--- config.mk ---
export PLATFORM = asap7
export DESIGN_NAME = multicycle_controller_flat
export DESIGN_NICKNAME = d
export VERILOG_FILES = /design/src/rtl/multicycle_controller_if.sv /design/src/rtl/multicycle_controller.sv /design/src/flat_wrapper.sv
export SDC_FILE = /design/constraint.sdc
export NUM_CORES = 1
export LEC_CHECK = 0
export ABC_AREA = 1
export BUFFER_PORTS_ARGS = -buffer_cell BUFx2_ASAP7_75t_R
export CAP_MARGIN = 20
export CORE_MARGIN = 1
export CORE_UTILIZATION = 39
export CORNER = BC
export CTS_CLUSTER_SIZE = 30
export DETAILED_ROUTE_END_ITERATION = 10
export GPL_TIMING_DRIVEN = 0
export PLACE_DENSITY = 0.7
export SLEW_MARGIN = 0
export SYNTH_ARGS = -nofsm -noshare
export SYNTH_HDL_FRONTEND = slang
export SYNTH_SLANG_ARGS = --single-unit
--- constraint.sdc ---
# times in ps, capacitances in fF
create_clock -name clk -period 170 [get_ports clk]
set_clock_uncertainty 20 [all_clocks]
set_input_delay 42.5 -clock clk [delete_from_list [all_inputs] [get_ports clk]]
set_output_delay 42.5 -clock clk [all_outputs]
set_load 1 [all_outputs]
--- src/rtl/multicycle_controller_if.sv ---
// rtl/multicycle_controller_if.sv - shared memory port between controller and memory
interface multicycle_controller_if;
   logic mem_req;
   logic mem_we;
   logic iord;
   logic mem_ready;

   // controller side: issues requests, sees completion
   modport master (
      output mem_req,
      output mem_we,
      output iord,
      input  mem_ready
   );

   // memory side: accepts requests, signals completion
   modport slave (
      input  mem_req,
      input  mem_we,
      input  iord,
      output mem_ready
   );
endinterface

--- src/rtl/multicycle_controller.sv ---
// rtl/multicycle_controller.sv - multicycle control FSM sharing one memory port
module multicycle_controller #(
   parameter int WIDTH = 16
) (
   input  logic                     clk,
   input  logic                     reset,
   input  logic [WIDTH-1:0]         instr,
   input  logic                     zero,
   multicycle_controller_if.master  mem,
   output logic                     irwrite,
   output logic                     pcwrite,
   output logic                     regwrite,
   output logic                     regdst,
   output logic                     memtoreg,
   output logic                     alusrca,
   output logic [1:0]               alusrcb,
   output logic [1:0]               pcsrc,
   output logic [3:0]               alucontrol,
   output logic                     illegal,
   output logic                     halted
);

   localparam logic [3:0] S_IDLE   = 4'd0;
   localparam logic [3:0] S_FETCH  = 4'd1;
   localparam logic [3:0] S_DECODE = 4'd2;
   localparam logic [3:0] S_REXEC  = 4'd3;
   localparam logic [3:0] S_RWB    = 4'd4;
   localparam logic [3:0] S_IEXEC  = 4'd5;
   localparam logic [3:0] S_IWB    = 4'd6;
   localparam logic [3:0] S_MEMADR = 4'd7;
   localparam logic [3:0] S_MEMRD  = 4'd8;
   localparam logic [3:0] S_MEMWB  = 4'd9;
   localparam logic [3:0] S_MEMWR  = 4'd10;
   localparam logic [3:0] S_BRANCH = 4'd11;
   localparam logic [3:0] S_JUMP   = 4'd12;
   localparam logic [3:0] S_HALT   = 4'd13;

   localparam logic [3:0] OP_RTYPE = 4'b0000;
   localparam logic [3:0] OP_J     = 4'b0001;
   localparam logic [3:0] OP_ADDI  = 4'b0010;
   localparam logic [3:0] OP_LW    = 4'b0011;
   localparam logic [3:0] OP_SW    = 4'b0100;
   localparam logic [3:0] OP_BEQ   = 4'b0101;
   localparam logic [3:0] OP_HALT  = 4'b1111;

   localparam logic [3:0] FN_ADD = 4'b0000;
   localparam logic [3:0] FN_SUB = 4'b0001;
   localparam logic [3:0] FN_AND = 4'b0010;
   localparam logic [3:0] FN_OR  = 4'b0011;
   localparam logic [3:0] FN_SLT = 4'b0100;

   localparam logic [3:0] ALU_AND = 4'b0000;
   localparam logic [3:0] ALU_OR  = 4'b0001;
   localparam logic [3:0] ALU_ADD = 4'b0010;
   localparam logic [3:0] ALU_SUB = 4'b0110;
   localparam logic [3:0] ALU_SLT = 4'b0111;

   localparam logic [1:0] SRCB_REG  = 2'b00;
   localparam logic [1:0] SRCB_TWO  = 2'b01;
   localparam logic [1:0] SRCB_IMM  = 2'b10;
   localparam logic [1:0] SRCB_IMM2 = 2'b11;

   localparam logic [1:0] PC_ALU    = 2'b00;
   localparam logic [1:0] PC_ALUOUT = 2'b01;
   localparam logic [1:0] PC_JUMP   = 2'b10;

   logic [3:0] state_q;
   logic [3:0] state_d;

   logic [3:0] opcode;
   logic [3:0] funct;
   logic       opcode_ok;
   logic       funct_ok;
   logic [3:0] funct_alu;
   logic       unused_instr_bits;

   assign opcode = instr[WIDTH-1 -: 4];
   assign funct  = instr[3:0];
   // Middle instruction bits (register fields, immediates) belong to the datapath.
   assign unused_instr_bits = ^instr[WIDTH-5:4];

   // opcode legality check used in DECODE
   always_comb begin
      opcode_ok = 1'b0;
      case (opcode)
         OP_RTYPE, OP_J, OP_ADDI, OP_LW, OP_SW, OP_BEQ, OP_HALT: opcode_ok = 1'b1;
         default: opcode_ok = 1'b0;
      endcase
   end

   // R-type funct to ALU operation, flagging undefined functs
   always_comb begin
      funct_ok  = 1'b1;
      funct_alu = ALU_ADD;
      case (funct)
         FN_ADD:  funct_alu = ALU_ADD;
         FN_SUB:  funct_alu = ALU_SUB;
         FN_AND:  funct_alu = ALU_AND;
         FN_OR:   funct_alu = ALU_OR;
         FN_SLT:  funct_alu = ALU_SLT;
         default: begin
            funct_ok  = 1'b0;
            funct_alu = ALU_AND;
         end
      endcase
   end

   // next-state logic; memory states hold until the transfer completes
   always_comb begin
      state_d = state_q;
      case (state_q)
         S_IDLE:   state_d = S_FETCH;
         S_FETCH:  state_d = mem.mem_ready ? S_DECODE : S_FETCH;
         S_DECODE: begin
            case (opcode)
               OP_RTYPE:      state_d = S_REXEC;
               OP_ADDI:       state_d = S_IEXEC;
               OP_LW, OP_SW:  state_d = S_MEMADR;
               OP_BEQ:        state_d = S_BRANCH;
               OP_J:          state_d = S_JUMP;
               OP_HALT:       state_d = S_HALT;
               default:       state_d = S_FETCH;
            endcase
         end
         S_REXEC:  state_d = funct_ok ? S_RWB : S_FETCH;
         S_RWB:    state_d = S_FETCH;
         S_IEXEC:  state_d = S_IWB;
         S_IWB:    state_d = S_FETCH;
         S_MEMADR: state_d = (opcode == OP_LW) ? S_MEMRD : S_MEMWR;
         S_MEMRD:  state_d = mem.mem_ready ? S_MEMWB : S_MEMRD;
         S_MEMWB:  state_d = S_FETCH;
         S_MEMWR:  state_d = mem.mem_ready ? S_FETCH : S_MEMWR;
         S_BRANCH: state_d = S_FETCH;
         S_JUMP:   state_d = S_FETCH;
         S_HALT:   state_d = S_HALT;
         default:  state_d = S_IDLE;
      endcase
   end

   // state register; reset abandons any pending memory request
   always_ff @(posedge clk) begin
      if (!reset) begin
         state_q <= S_IDLE;
      end else begin
         state_q <= state_d;
      end
   end

   // output decode: Moore per state, except the fetch enables and branch pcwrite
   always_comb begin
      mem.mem_req = 1'b0;
      mem.mem_we  = 1'b0;
      mem.iord    = 1'b0;
      irwrite     = 1'b0;
      pcwrite     = 1'b0;
      regwrite    = 1'b0;
      regdst      = 1'b0;
      memtoreg    = 1'b0;
      alusrca     = 1'b0;
      alusrcb     = SRCB_REG;
      pcsrc       = PC_ALU;
      alucontrol  = ALU_AND;
      illegal     = 1'b0;
      halted      = 1'b0;
      case (state_q)
         S_FETCH: begin
            mem.mem_req = 1'b1;
            alusrcb     = SRCB_TWO;
            alucontrol  = ALU_ADD;
            pcsrc       = PC_ALU;
            irwrite     = mem.mem_ready;
            pcwrite     = mem.mem_ready;
         end
         S_DECODE: begin
            alusrcb    = SRCB_IMM2;
            alucontrol = ALU_ADD;
            illegal    = ~opcode_ok;
         end
         S_REXEC: begin
            alusrca    = 1'b1;
            alusrcb    = SRCB_REG;
            alucontrol = funct_alu;
            illegal    = ~funct_ok;
         end
         S_RWB: begin
            regwrite = 1'b1;
            regdst   = 1'b1;
         end
         S_IEXEC, S_MEMADR: begin
            alusrca    = 1'b1;
            alusrcb    = SRCB_IMM;
            alucontrol = ALU_ADD;
         end
         S_IWB: begin
            regwrite = 1'b1;
         end
         S_MEMRD: begin
            mem.mem_req = 1'b1;
            mem.iord    = 1'b1;
         end
         S_MEMWB: begin
            regwrite = 1'b1;
            memtoreg = 1'b1;
         end
         S_MEMWR: begin
            mem.mem_req = 1'b1;
            mem.mem_we  = 1'b1;
            mem.iord    = 1'b1;
         end
         S_BRANCH: begin
            alusrca    = 1'b1;
            alusrcb    = SRCB_REG;
            alucontrol = ALU_SUB;
            pcsrc      = PC_ALUOUT;
            pcwrite    = zero;
         end
         S_JUMP: begin
            pcsrc   = PC_JUMP;
            pcwrite = 1'b1;
         end
         S_HALT: begin
            halted = 1'b1;
         end
         default: begin
            halted = 1'b0;
         end
      endcase
   end

endmodule

--- src/flat_wrapper.sv ---
// flat-port wrapper written by rule: the top's interface ports become plain ports
module multicycle_controller_flat 
#(
   parameter int WIDTH = 16
)
  (clk, reset, instr, zero, irwrite, pcwrite, regwrite, regdst, memtoreg, alusrca, alusrcb, pcsrc, alucontrol, illegal, halted, mem_mem_req, mem_mem_we, mem_iord, mem_mem_ready);
  multicycle_controller_if mem_i ();
  input  logic clk;
  input  logic reset;
  input  logic [WIDTH-1:0] instr;
  input  logic zero;
  output logic irwrite;
  output logic pcwrite;
  output logic regwrite;
  output logic regdst;
  output logic memtoreg;
  output logic alusrca;
  output logic [1:0] alusrcb;
  output logic [1:0] pcsrc;
  output logic [3:0] alucontrol;
  output logic illegal;
  output logic halted;
  output wire logic [$bits(mem_i.mem_req)-1:0] mem_mem_req;
  output wire logic [$bits(mem_i.mem_we)-1:0] mem_mem_we;
  output wire logic [$bits(mem_i.iord)-1:0] mem_iord;
  input wire logic [$bits(mem_i.mem_ready)-1:0] mem_mem_ready;
  assign mem_mem_req = mem_i.mem_req;
  assign mem_mem_we = mem_i.mem_we;
  assign mem_iord = mem_i.iord;
  assign mem_i.mem_ready = mem_mem_ready;
  multicycle_controller #(.WIDTH(WIDTH)) u_core (.clk(clk), .reset(reset), .instr(instr), .zero(zero), .mem(mem_i), .irwrite(irwrite), .pcwrite(pcwrite), .regwrite(regwrite), .regdst(regdst), .memtoreg(memtoreg), .alusrca(alusrca), .alusrcb(alusrcb), .pcsrc(pcsrc), .alucontrol(alucontrol), .illegal(illegal), .halted(halted));
endmodule
======== Word-level counts from Yosys, hierarchy flattened ========
Index checks and enable logic that the tools add are counted.
word-level totals
  word-level logic and storage cells ...... 63
  bits in registers ....................... 4
  input bits .............................. 20
  output and inout port bits .............. 19
cells by class
  equal/unequal tests ..................... 23
  bitwise logic cells ..................... 2
  muxes and demuxes ....................... 24
  reduce and logical (&&, ||, !) cells .... 13
operators with widths
  kind                                                                   count
  4-bit one-hot mux with 9 select lines                                  1
  4-bit by 3-bit equality test with 1-bit output, second input constant  7
  4-bit equality test, second input constant                             7
  4-bit by 2-bit equality test with 1-bit output, second input constant  6
  4-bit one-hot mux with 6 select lines                                  1
  4-bit by 1-bit equality test with 1-bit output, second input constant  3
  4-bit zero test                                                        3
  1-bit two-way mux                                                      12
  3-bit one-hot mux with 4 select lines                                  1
  3-bit one-hot mux with 3 select lines                                  1
  4-bit OR reduction                                                     2
  7-bit OR reduction                                                     1
  2-bit one-hot mux with 3 select lines                                  1
  2-bit OR reduction                                                     3
  3-bit OR reduction                                                     2
  6-bit OR reduction                                                     1
  5-bit OR reduction                                                     1
  2-bit two-way mux                                                      2
  4-bit two-way mux                                                      1
  2-bit one-hot mux with 2 select lines                                  1
  3-bit two-way mux                                                      1
  1-bit one-hot mux with 3 select lines                                  1
  1-bit NOT                                                              2
  1-bit one-hot mux with 2 select lines                                  1

======== Logic depth before layout (Yosys ltp) ========
Gate-level depths: netlist (run 1).
  depth in word-level cells ............... 5
  gate-level depth with buffers ........... 8
  depth with buffers taken out ............ 7

======== Worst setup path after synthesis (run 1) ========
Ideal clock, no wire load.
  kind .................................... register to output
  start point ............................. reg u_core.state_q[1]
  end point ............................... out alucontrol[2]
  required time ........................... 107.5 ps
  data arrival time ....................... 131.3 ps
  path slack .............................. -23.8 ps
  buffers on the path ..................... 0
  stages on the path, launching flop included .. 7
  cells stage by stage .................... DFFHQNx1 -> INVx3 -> NAND2x2 -> INVx2 -> NAND2x1 -> AND3x1 -> NOR2x1
on the way
  cells in the longest elaborated chain, start to end .. 3
  elaborated cells on any way between the ends .. 8
  classes of those cells .................. eq/ne (6); mux (1); reduce/logical (1)
ends and longest elaborated chain
  item                                                                    RTL line                      source
  start: declaration                                                      multicycle_controller.sv:67   logic [3:0] state_q;
  start signal: assignment                                                multicycle_controller.sv:145  state_q <= state_d;
  4-bit by 1-bit equality test with 1-bit output (tied with other cells)  multicycle_controller.sv:165  case (state_q)
  4-bit OR reduction (no source line)                                     -
  3-bit one-hot mux with 3 select lines (*)                               multicycle_controller.sv:165
  end: declaration                                                        flat_wrapper.sv:20            output logic [3:0] alucontrol;
Mark *: on every way between the ends. The rest lies on a longest branch, timed or not.

======== Worst setup path in the final report (run 1) ========
Ends and elaborated chain as after synthesis.

==> results.txt, run 1 <==
- Number of buffers inserted by port buffering: 29
- Prior to clock tree synthesis, the placed netlist has a worst setup slack of -37.1 ps.
- Worst Max-Slew Pin Slew: 38.1 ps
- Data arrival, critical path: 165 ps
- The initialized floorplan defines 20 standard-cell rows.
* Nets in the synthesized netlist: 134
- The first global-routing pass estimated 443 um of wire.
- Summed over all layers, the global routing overflow is 0.
* Sink Count: 4
* Cell family with most CP delay: simple AND/OR/NAND/NOR gates
- Cell Chain, Critical Path: INVx3, NAND2x2, INVx3, NAND2x2, AND3x1, NOR2x1, BUFx3
- Number of H-tree branching levels: 1
* Area of the die: 56.9 um^2
- For this run, the number of Yosys warnings is 1.
* Maximum operating frequency: 4400 MHz
* Post-detailed-route DRC marker count: 0
* Register with the highest flop count: u_core.state_q
- The max-slew violation count is 0.
* Core area: 29.7 um^2
- Post-route worst setup slack: -57.5 ps
- Data on the critical path is required at its endpoint by 108 ps.
* Class of the most critical hold timing path: in2reg
- Hpwl dp: 205 um
- Post-route fraction of the period consumed by the critical path: 134%
- Cells with a size suffix above 1 make up 59.6% of the layout.
* Max reg flops: 4
* Switching power share of the total: 39.6%
* TritonCTS clock tree: built
* Combined area of the multi-input logic cells: 9.87 um^2
* Area growth, synth to finish: 67.7%
* Layout Utilization: 67.5%
* Number of filler cells placed in the layout: 147
* Part of the total power dissipated in combinational logic: 62.8%
* Die height: 7.54 um
- Cell area power density: 11700 nW/um^2
* Root Buffer Master: BUFx2
- In the routed layout, each cell is associated on average with a via count of 5.47.
- Non-filler instance count after layout: 218
- Global routing used 5.66% of the available tracks across all layers.
- Final hold analysis gives a worst-case slack of 13.1 ps.
- No sink is reached through more buffers than the 2 on the longest clock path.
* Final wirelength: 281 um
* Violations in the final reports: setup timing
- The most used flip-flop cell after synthesis is DFFHQNx1.
- For this configuration, the core starts out at a cell density of 40.2%.
- The sequential cells in the finished layout cover a total of 1.18 um^2.
- Averaged over all synthesized cells, the footprint is 0.105 um^2.
- Layout Nets: 199
- Share of synthesized area occupied by flip-flops and latches: 9.74%
* Cts bufs inserted: 3
- The number of buffers and inverters on the critical path is 3.
- Count of cell types in the netlist: 28
- Horizontal die dimension: 7.54 um
- In the final layout, the registers with the most flip-flops are u_core.state_q: 4 flops.
- Routability Congestion: 0.462
* Detailed-route wire length per cell: 1.29 um
- Detailed router's first-iteration violation count: 0
- In this run the worst path has a maximum fanout of 4.
- Highest cell delay on the worst timing path: 49 ps
- Worst voltage drop across the vdd grid: 9290 uV
- Total net switching power: 0.0000928 W
- Worst setup EP type: primary output
* Via count of the first global-routing pass: 1099
- Highest-delay cell along the critical path: DFFHQNx2
- Measured against its own limit, the worst slew margin works out to 88.1%.
- Number of iterations in the first detailed-routing pass: 1
* CP Launch Type: flop
- The later pin in the worst-skew pair is clocked with a latency of 25 ps.
- Count of nets left with antenna violations after detail routing: 0
- Maximum number of pins on one net before global-route repair: 9
- The flow ran to the end, but the final reports show violations.
* Sequential Power Share: 17.8%
* Final number of hold-violating endpoints: 0
- Maximum Capacitance Violations: 0
* Clk slew on worst S/H paths: 8 ps
* Routed vias: 1192
* RSZ-0062 raised after global routing: true
- Antenna cells: 0
- By startpoint and endpoint, the worst setup path is classified as reg2out.
- For this design the top-level I/O count stands at 39.
- After routing, the total negative slack on setup checks comes to -826 ps.
- Flops & latches, synth: 4
- The smallest clock period supported by the final layout is computed as 227 ps.
- Share of total power in the clock network: 19.4%
- Synthesis handed over a netlist of 114 instances.
- Instance count after placement with tap cells included: 183
* Synth Cell Area: 12.0 um^2
- In the synthesized netlist the async set-or-reset flop fraction comes to 0%.
- For this design the static power due to leakage is 16.7 nW.
- The internal portion of the total power is 0.000142 W.
- Endpoints failing setup: 22
-- power groups by stage --
stage / clock network [W] / registers, W / logic (W)
detailed placement: 0 / 0.0000429 / 0.000105
global route: 0.0000477 / 0.0000418 / 0.000152
floorplan: 0 / 0.0000428 / 0.0000802
CTS: 0.0000460 / 0.0000416 / 0.000142
finish: 0.0000455 / 0.0000417 / 0.000147
global placement: 0 / 0.0000429 / 0.000105
-- routing by layer --
layer	vias to the layer above	wire length (um)	global-route usage (%)
M7	-	0	0
M6	0	0	0
M5	0	13	1.76
M4	16	18	1.37
M3	62	148	13.0
M2	634	100	11.1
M1	480	-	-
-- cell families after synthesis --
logic type | count (synthesis) | synth area share [%]
compound gates | 24 | 23.9
simple gates | 58 | 49.9
buf+inv | 27 | 16.1
flops | 4 | 9.74
other cells | 1 | 0.365
-- worst min-delay path, delay by kind of cell --
| family | cells | cell delay [ps] |
|---|---|---|
| buffers and inverters | 1 | 11 |
| AOI/OAI and AO/OA | 2 | 15 |
-- cell usage after synthesis (3+ instances only) --
cell	n	area (um^2)
AND2x2	6	0.525
AND3x1	4	0.350
AO21x1	3	0.262
AOI21x1	8	0.933
DFFHQNx1	4	1.17
INVx1	14	0.612
INVx2	4	0.233
INVx3	3	0.219
NAND2x1	23	2.01
NAND3x1	4	0.642
NOR2x1	10	0.875
NOR2x2	6	0.875
OAI21x1	8	0.933
-- metrics by stage --
step                power, W  area, um^2
floorplan           0.000123        12.1
global placement    0.000148        15.4
detailed placement  0.000148        15.4
CTS                 0.000229        18.6
global route        0.000241        20.1
finish              0.000234        20.1
-- timing repair --
item	4_1_cts	5_1_grt
gates cloned	0	0
hold buffers	0	0
pin swaps	14	14
setup buffers	21	10
resized for setup	28	11
endpoints found under the setup margin	18	21
-- placed cells by master (no fill, tap or decap), types with 6 or more instances in the layout --
cell type | Yosys | layout
BUFx3 | 0 | 37
BUFx2 | 1 | 19
INVx1 | 14 | 14
NAND2x1 | 23 | 14
BUFx6f | 2 | 11
NAND2x2 | 2 | 11
NOR2x1 | 10 | 10
OAI21x1 | 8 | 8
AOI21x1 | 8 | 8
NOR2x2 | 6 | 6
-- worst paths after layout --
kind / endpoint / from / slack [ps] / depth (start not counted)
setup / recovery: alucontrol[2] / u_core.state_q[1] / -57 / 7
hold reg to reg: u_core.state_q[2] / u_core.state_q[2] / 47 / 4
hold / removal: u_core.state_q[2] / reset / 13 / 3
setup reg to reg: u_core.state_q[0] / u_core.state_q[1] / -17 / 8
-- layout make-up --
class                   instances  share of cell area [%]
multi-input cells              82                    49.2
inverters                      23                    6.75
clock buffers                   4                    1.45
flip-flops and latches          4                    5.88
tie cells                       1                   0.218
well taps                      40                    5.81
repair buffers                 60                    27.7
plain buffers                   4                    2.98
Note: power is estimated with default switching activity, not from simulation.
==> inputs of run 2 (changes only) <==
CORE_ASPECT_RATIO = 1.5   (was default)
PLACE_DENSITY = 0.79   (was 0.7)
==> run 2 against run 1 <==
The run still ends with setup timing unresolved. Fmax barely moved. Wire length rose by 18%. First-iteration DRC count rose by 21. Count of clock-buffer cells in the layout unchanged. Combinational power increased by 8%. Sequential power barely moved. Sequential share of layout area decreased by 0.16 points. Critical path type unchanged. Largest cell class unchanged.
==> results.txt, run 2 (synthesis results as in run 1) <==
* Outcome: finished, violations left
- The checks that failed: setup timing.
- Timing analysis after detailed placement gives a worst setup slack of -37.5 ps.
* Data arrival, critical path: 165 ps
* Proportion of layout cells with a drive suffix above 1: 61.4%
* Post-detailed-route DRC marker count: 0
* Number of buffers inserted by port buffering: 29
- In this run the power density over the cells is 11900 nW/um^2.
- In the post-route analysis, the smallest setup slack over all paths is -57.5 ps.
- Summed over all cells, the static leakage comes to 17.0 nW.
- The worst hold path begins at reset.
* Row Count: 24
- Setup repair after global routing could not meet its margin everywhere.
- Entering global routing, the biggest net connects 9 pins.
- Worst voltage drop across the vdd grid: 3500 uV
- Final Max Tran Viols: 0
* Number of H-tree branching levels: 1
* Area of the die: 57.3 um^2
* Internal reg-to-reg setup slack: -12 ps
- Detailed router's first-iteration violation count: 21
* Highest-delay cell along the critical path: DFFHQNx2
- Maximum operating frequency: 4400 MHz
* Antenna cells: 0
- STA classifies the critical path endpoint as a primary output.
- The min-delay analysis places its worst path in the category in2reg.
- Slew HR: 88.2%
- The clock passes through at most 2 buffers.
* Post-route fraction of the period consumed by the critical path: 134%
- Across all layers, the routed design uses 1206 vias.
* Die height: 8.79 um
- The number of cells on the worst reg-to-reg path is 8.
- The largest registers in the layout are u_core.state_q: 4 flops.
- Crit Path Category: reg2out
- For this run the aggregate overflow at the end of global routing stands at 0.
- Of all nets on the critical path, the largest fanout is 4.
- CP Launch Type: flop
- 39 I/O pins were placed.
- In the layout the commonest cells are 46 x BUFx3, 19 x BUFx2, 16 x NAND2x1.
- FF-to-FF Start: u_core.state_q[1]
- Capture point of the worst reg-to-reg path: u_core.state_q[0]
* Cell Chain, Critical Path: INVx3, NOR2x2, BUFx3, AND2x4, AO21x1, BUFx3
- Counting the buffers created by CTS gives 3.
- Across every metal layer, demand over resource in global routing totals 5.88%.
* TritonCTS clock tree: built
* Area growth, synth to finish: 72.5%
* Register with the highest flop count: u_core.state_q
- Endpoints failing setup: 20
* Core area: 29.0 um^2
* Final number of hold-violating endpoints: 0
* Detailed-route wire length per cell: 1.43 um
- The filler cells instantiated in the layout total 135.
- Worst Max-Slew Pin Slew: 37.7 ps
- Highest cell delay on the worst timing path: 48 ps
- The first global-routing pass estimated 439 um of wire.
- Via count of the first global-routing pass: 1062
- Measured on the finished design, the core utilization comes to 71.1%.
- Hpwl dp: 210 um
* Cell depth of the worst min-delay path: 3
- Root Buffer Master: BUFx2
- Number of iterations in the first detailed-routing pass: 2
- Maximum Capacitance Violations: 0
* Final wirelength: 332 um
* Most Frequent Cell on Critical Path: BUFx3
* Worst hold endpoint: u_core.state_q[2]
- Per-cell via count in the routed design: 5.20
- Most common library cell in the layout ignoring fill and taps: BUFx3
* Layout Nets: 205
* Max reg flops: 4
- Summed over all failing endpoints, the final setup total negative slack is -837 ps.
- Min Clock Period, post-route: 227 ps
- Starting Density: 41.2%
* Later-pin clock latency in the skew report: 26 ps
- The completed layout was analyzed and its total power is 0.000247 W.
* Horizontal die dimension: 6.52 um
- Count of nets left with antenna violations after detail routing: 0
- Sink Count: 4
* Routability Congestion: 0.486
- CP Data Required Time: 108 ps
- After clock tree synthesis, the clock-pin slew on the worst setup and hold paths is 8 ps.
run 2: critical path: cells and delay by family (launching register included):
kind / cells / cell delay, ps
flops: 1 / 48
simple gates: 2 / 30
compound gates: 1 / 15
buf+inv: 3 / 44
run 2: cell type report:
type                            instances  area, um^2  share of cell area, %
Tie cell                                1      0.0437                  0.212
Buffer                                  4       0.598                   2.90
Multi-Input combinational cell         82        9.75                   47.2
Clock buffer                            4       0.292                   1.41
Sequential cell                         4        1.18                   5.72
Inverter                               23        1.34                   6.50
Timing Repair Buffer                   66        6.04                   29.2
Tap cell                               48        1.40                   6.78
run 2: worst max path at each step:
stage	start	end	slack [ps]
after floorplan	u_core.state_q[0]	illegal	-17
after global placement	u_core.state_q[0]	illegal	-36
after detailed placement	u_core.state_q[1]	alucontrol[2]	-38
after CTS	u_core.state_q[0]	alucontrol[2]	-57
after global routing	u_core.state_q[0]	alucontrol[2]	-63
final	u_core.state_q[1]	regwrite	-57
run 2: per-layer routing:
metal | GRT usage [%] | wire length [um] | up-vias
M4 | 1.04 | 21 | 19
M6 | 0 | 0 | 0
M1 | - | - | 491
M2 | 10.6 | 102 | 641
M3 | 13.9 | 196 | 55
M5 | 2.27 | 11 | 0
M7 | 0 | 0 | -
run 2: power breakdown:
group | leakage, nW | internal (W) | total [W] | switching, W
Combinational | 16.1 | 0.0000793 | 0.000159 | 0.0000797
Clock | 0.174 | 0.0000307 | 0.0000460 | 0.0000153
Sequential | 0.694 | 0.0000396 | 0.0000415 | 0.00000188
run 2: what timing repair did:
action,4_1_cts,5_1_grt
pin swaps,12,12
setup buffers,23,15
gates cloned,0,0
gates resized for setup,24,12
setup endpoints to repair,18,21
hold buffers,0,0
run 2: through the flow:
stage	hold WS (ps)	std cells	cell area, um^2
after floorplan	25.6	114	12.1
after detailed placement	40.3	191	15.6
after CTS	12.5	218	18.9
after global routing	13.1	232	20.6
final	12.6	232	20.6
after global placement	39.7	191	15.6
==> inputs of run 3 (changes only) <==
MAX_ROUTING_LAYER = M5   (was default)
==> run 3 against run 2 <==
Largest power group unchanged. First-iteration DRC count down 9.5%. Via count is 1.2% lower. Clock power about the same. The flow still finishes with violations (setup timing). Worst hold slack improved by 0.24 ps. Critical path depth is the same.
==> results.txt, run 3 (synthesis results as in run 1) <==
* Cts bufs inserted: 3
* Crit Path Category: reg2out
- CP Data Required Time: 108 ps
- Number of buffers inserted by port buffering: 29
* Clk slew on worst S/H paths: 8 ps
- Final Max Tran Viols: 0
- Of the available clock period, the critical path in the final layout requires 134%.
- Later-pin clock latency in the skew report: 25 ps
- After detailed routing, the M3 layer carries 193 um of wire.
- Worst setup EP type: primary output
- Aggregate global-route resource usage: 7.64%
* Worst voltage drop across the vdd grid: 3500 uV
* Via count of the first global-routing pass: 1056
- Leaving out fill and tap cells, the most frequent cell in the layout is BUFx3.
- Setup violations remaining at the end of the flow were counted as 20.
- Slew HR: 88.1%
* Routed vias: 1191
* Register with the highest flop count: u_core.state_q
- Die height: 8.79 um
- Once the floorplan was initialized, standard cells occupied 41.2% of the core.
- Among the stages of the critical path, the cell type that occurs most often is BUFx3.
* Cell area power density: 11900 nW/um^2
- The largest individual stage delay along the critical path comes from the cell DFFHQNx2.
- The floorplan step defined a die boundary enclosing 57.3 um^2.
* Worst Path Max Fanout: 4
- Setup Total Neg Slack: -834 ps
- The repair_antennas step left the layout with diodes totalling 0.
* Design area: 20.6 um^2
- Sequential cell area: 1.18 um^2
* Global-route wire length before repair: 441 um
* Routability Congestion: 0.536
* Number of filler cells placed in the layout: 135
- GR Overflow Total: 0
* Highest cell delay on the worst timing path: 48 ps
- After detailed routing, the total wire length is 330 um.
* Class of the most critical hold timing path: in2reg
- For this design, the sink count on the clock tree is 4.
- The run finished, with violations left.
* Worst Max-Slew Pin Slew: 38.1 ps
* Wire length on M4: 19 um
- Hold buffers post-CTS: 0
- In the routed design, unresolved DRC markers number 0.
* Layout Utilization: 71.1%
* Row Count: 24
* Number of H-tree branching levels: 1
- The largest registers in the layout are u_core.state_q: 4 flops.
* Area growth, synth to finish: 72.5%
- For this block, the initial DRC count from the detailed router was 19.
- Maximum number of pins on one net before global-route repair: 9
- Post-route M2 wirelength: 104 um
- RSZ-0062 raised after global routing: true
- CP Launch Type: flop
* Maximum buffer depth of the clock tree: 2
* Violations in the final reports: setup timing
* Min Clock Period, post-route: 228 ps
- On the critical path the largest part of the delay comes from flip-flops.
* Maximum Capacitance Violations: 0
* Maximum operating frequency: 4400 MHz
* Final number of hold-violating endpoints: 0
- Detailed-route wire length per cell: 1.42 um
* Proportion of layout cells with a drive suffix above 1: 61.4%
* Cell Chain, Critical Path: INVx3, NOR2x2, BUFx3, AND2x4, AO21x1, BUFx3
- Data arrival, critical path: 165 ps
- Post-route worst setup slack: -57.5 ps
- Once detail routing completed, the nets flagged for antenna violations numbered 0.
* Root Buffer Master: BUFx2
- Together, buffers and inverters on the worst path number 3.
* Count of pins on the block boundary: 39
- Max reg flops: 4
- For this design the static power due to leakage is 17.0 nW.
* Per-cell via count in the routed design: 5.13
* Horizontal die dimension: 6.52 um
- In the final design database the tool counted 205 nets.
- Core area: 29.0 um^2
* Hpwl dp: 210 um
* Top library cells by usage in the layout, fill and taps aside: 46 x BUFx3, 19 x BUFx2, 16 x NAND2x1
- TritonCTS clock tree: built
- Combined area of the multi-input logic cells: 9.75 um^2
- Number of iterations in the first detailed-routing pass: 2
* Placed instance area: 15.6 um^2
[run 3: cell counts in the layout (fill, tap and decap cells not counted)]
Identical to the previous run, type by type.
[run 3: tightest hold or removal path, cell delays in order]
cell	delay (ps)
BUFx2	11
OAI21x1	8
AOI21x1	6
[run 3: worst paths after layout]
path,from,endpoint,slack [ps],depth (start not counted)
worst max-delay path,u_core.state_q[1],regwrite,-58,6
worst min-delay path,reset,u_core.state_q[2],13,3
worst min register to register,u_core.state_q[2],u_core.state_q[2],47,4
worst max register to register,u_core.state_q[1],u_core.state_q[0],-12,8
[run 3: layout make-up]
cell class | count | share of cell area (%)
buffer | 4 | 2.90
timing repair buffer | 66 | 29.2
inverter | 23 | 6.50
sequential | 4 | 5.72
clock buffer | 4 | 1.41
multi-input combinational | 82 | 47.2
tie | 1 | 0.212
tap | 48 | 6.78
[run 3: power by group]
group,internal [W],switching (W)
Clock,0.0000307,0.0000152
Sequential,0.0000396,0.00000188
Combinational,0.0000793,0.0000794
Total,0.000150,0.0000965
[run 3: what timing repair did]
| item | CTS | global route |
|---|---|---|
| gates resized for setup | 24 | 12 |
| setup buffers | 23 | 15 |
| endpoints found under the setup margin | 18 | 21 |
| pin swaps | 12 | 12 |
[run 3: metal layers]
layer	GRT usage [%]	share of wire [%]
M6	-	0
M7	-	0
M4	0.446	5.8
M2	11.2	32
M3	13.9	58
M5	2.35	3.6
[run 3: stage by stage]
stage,instances,hold WS [ps],setup slack [ps],power (W)
2_1_floorplan,114,25.6,-17.4,0.000123
3_3_place_gp,191,39.7,-36.3,0.000147
3_5_place_dp,191,40.3,-37.6,0.000148
4_1_cts,218,12.5,-57.4,0.000230
5_1_grt,232,13.2,-62.6,0.000253
6_report,232,12.9,-57.5,0.000246
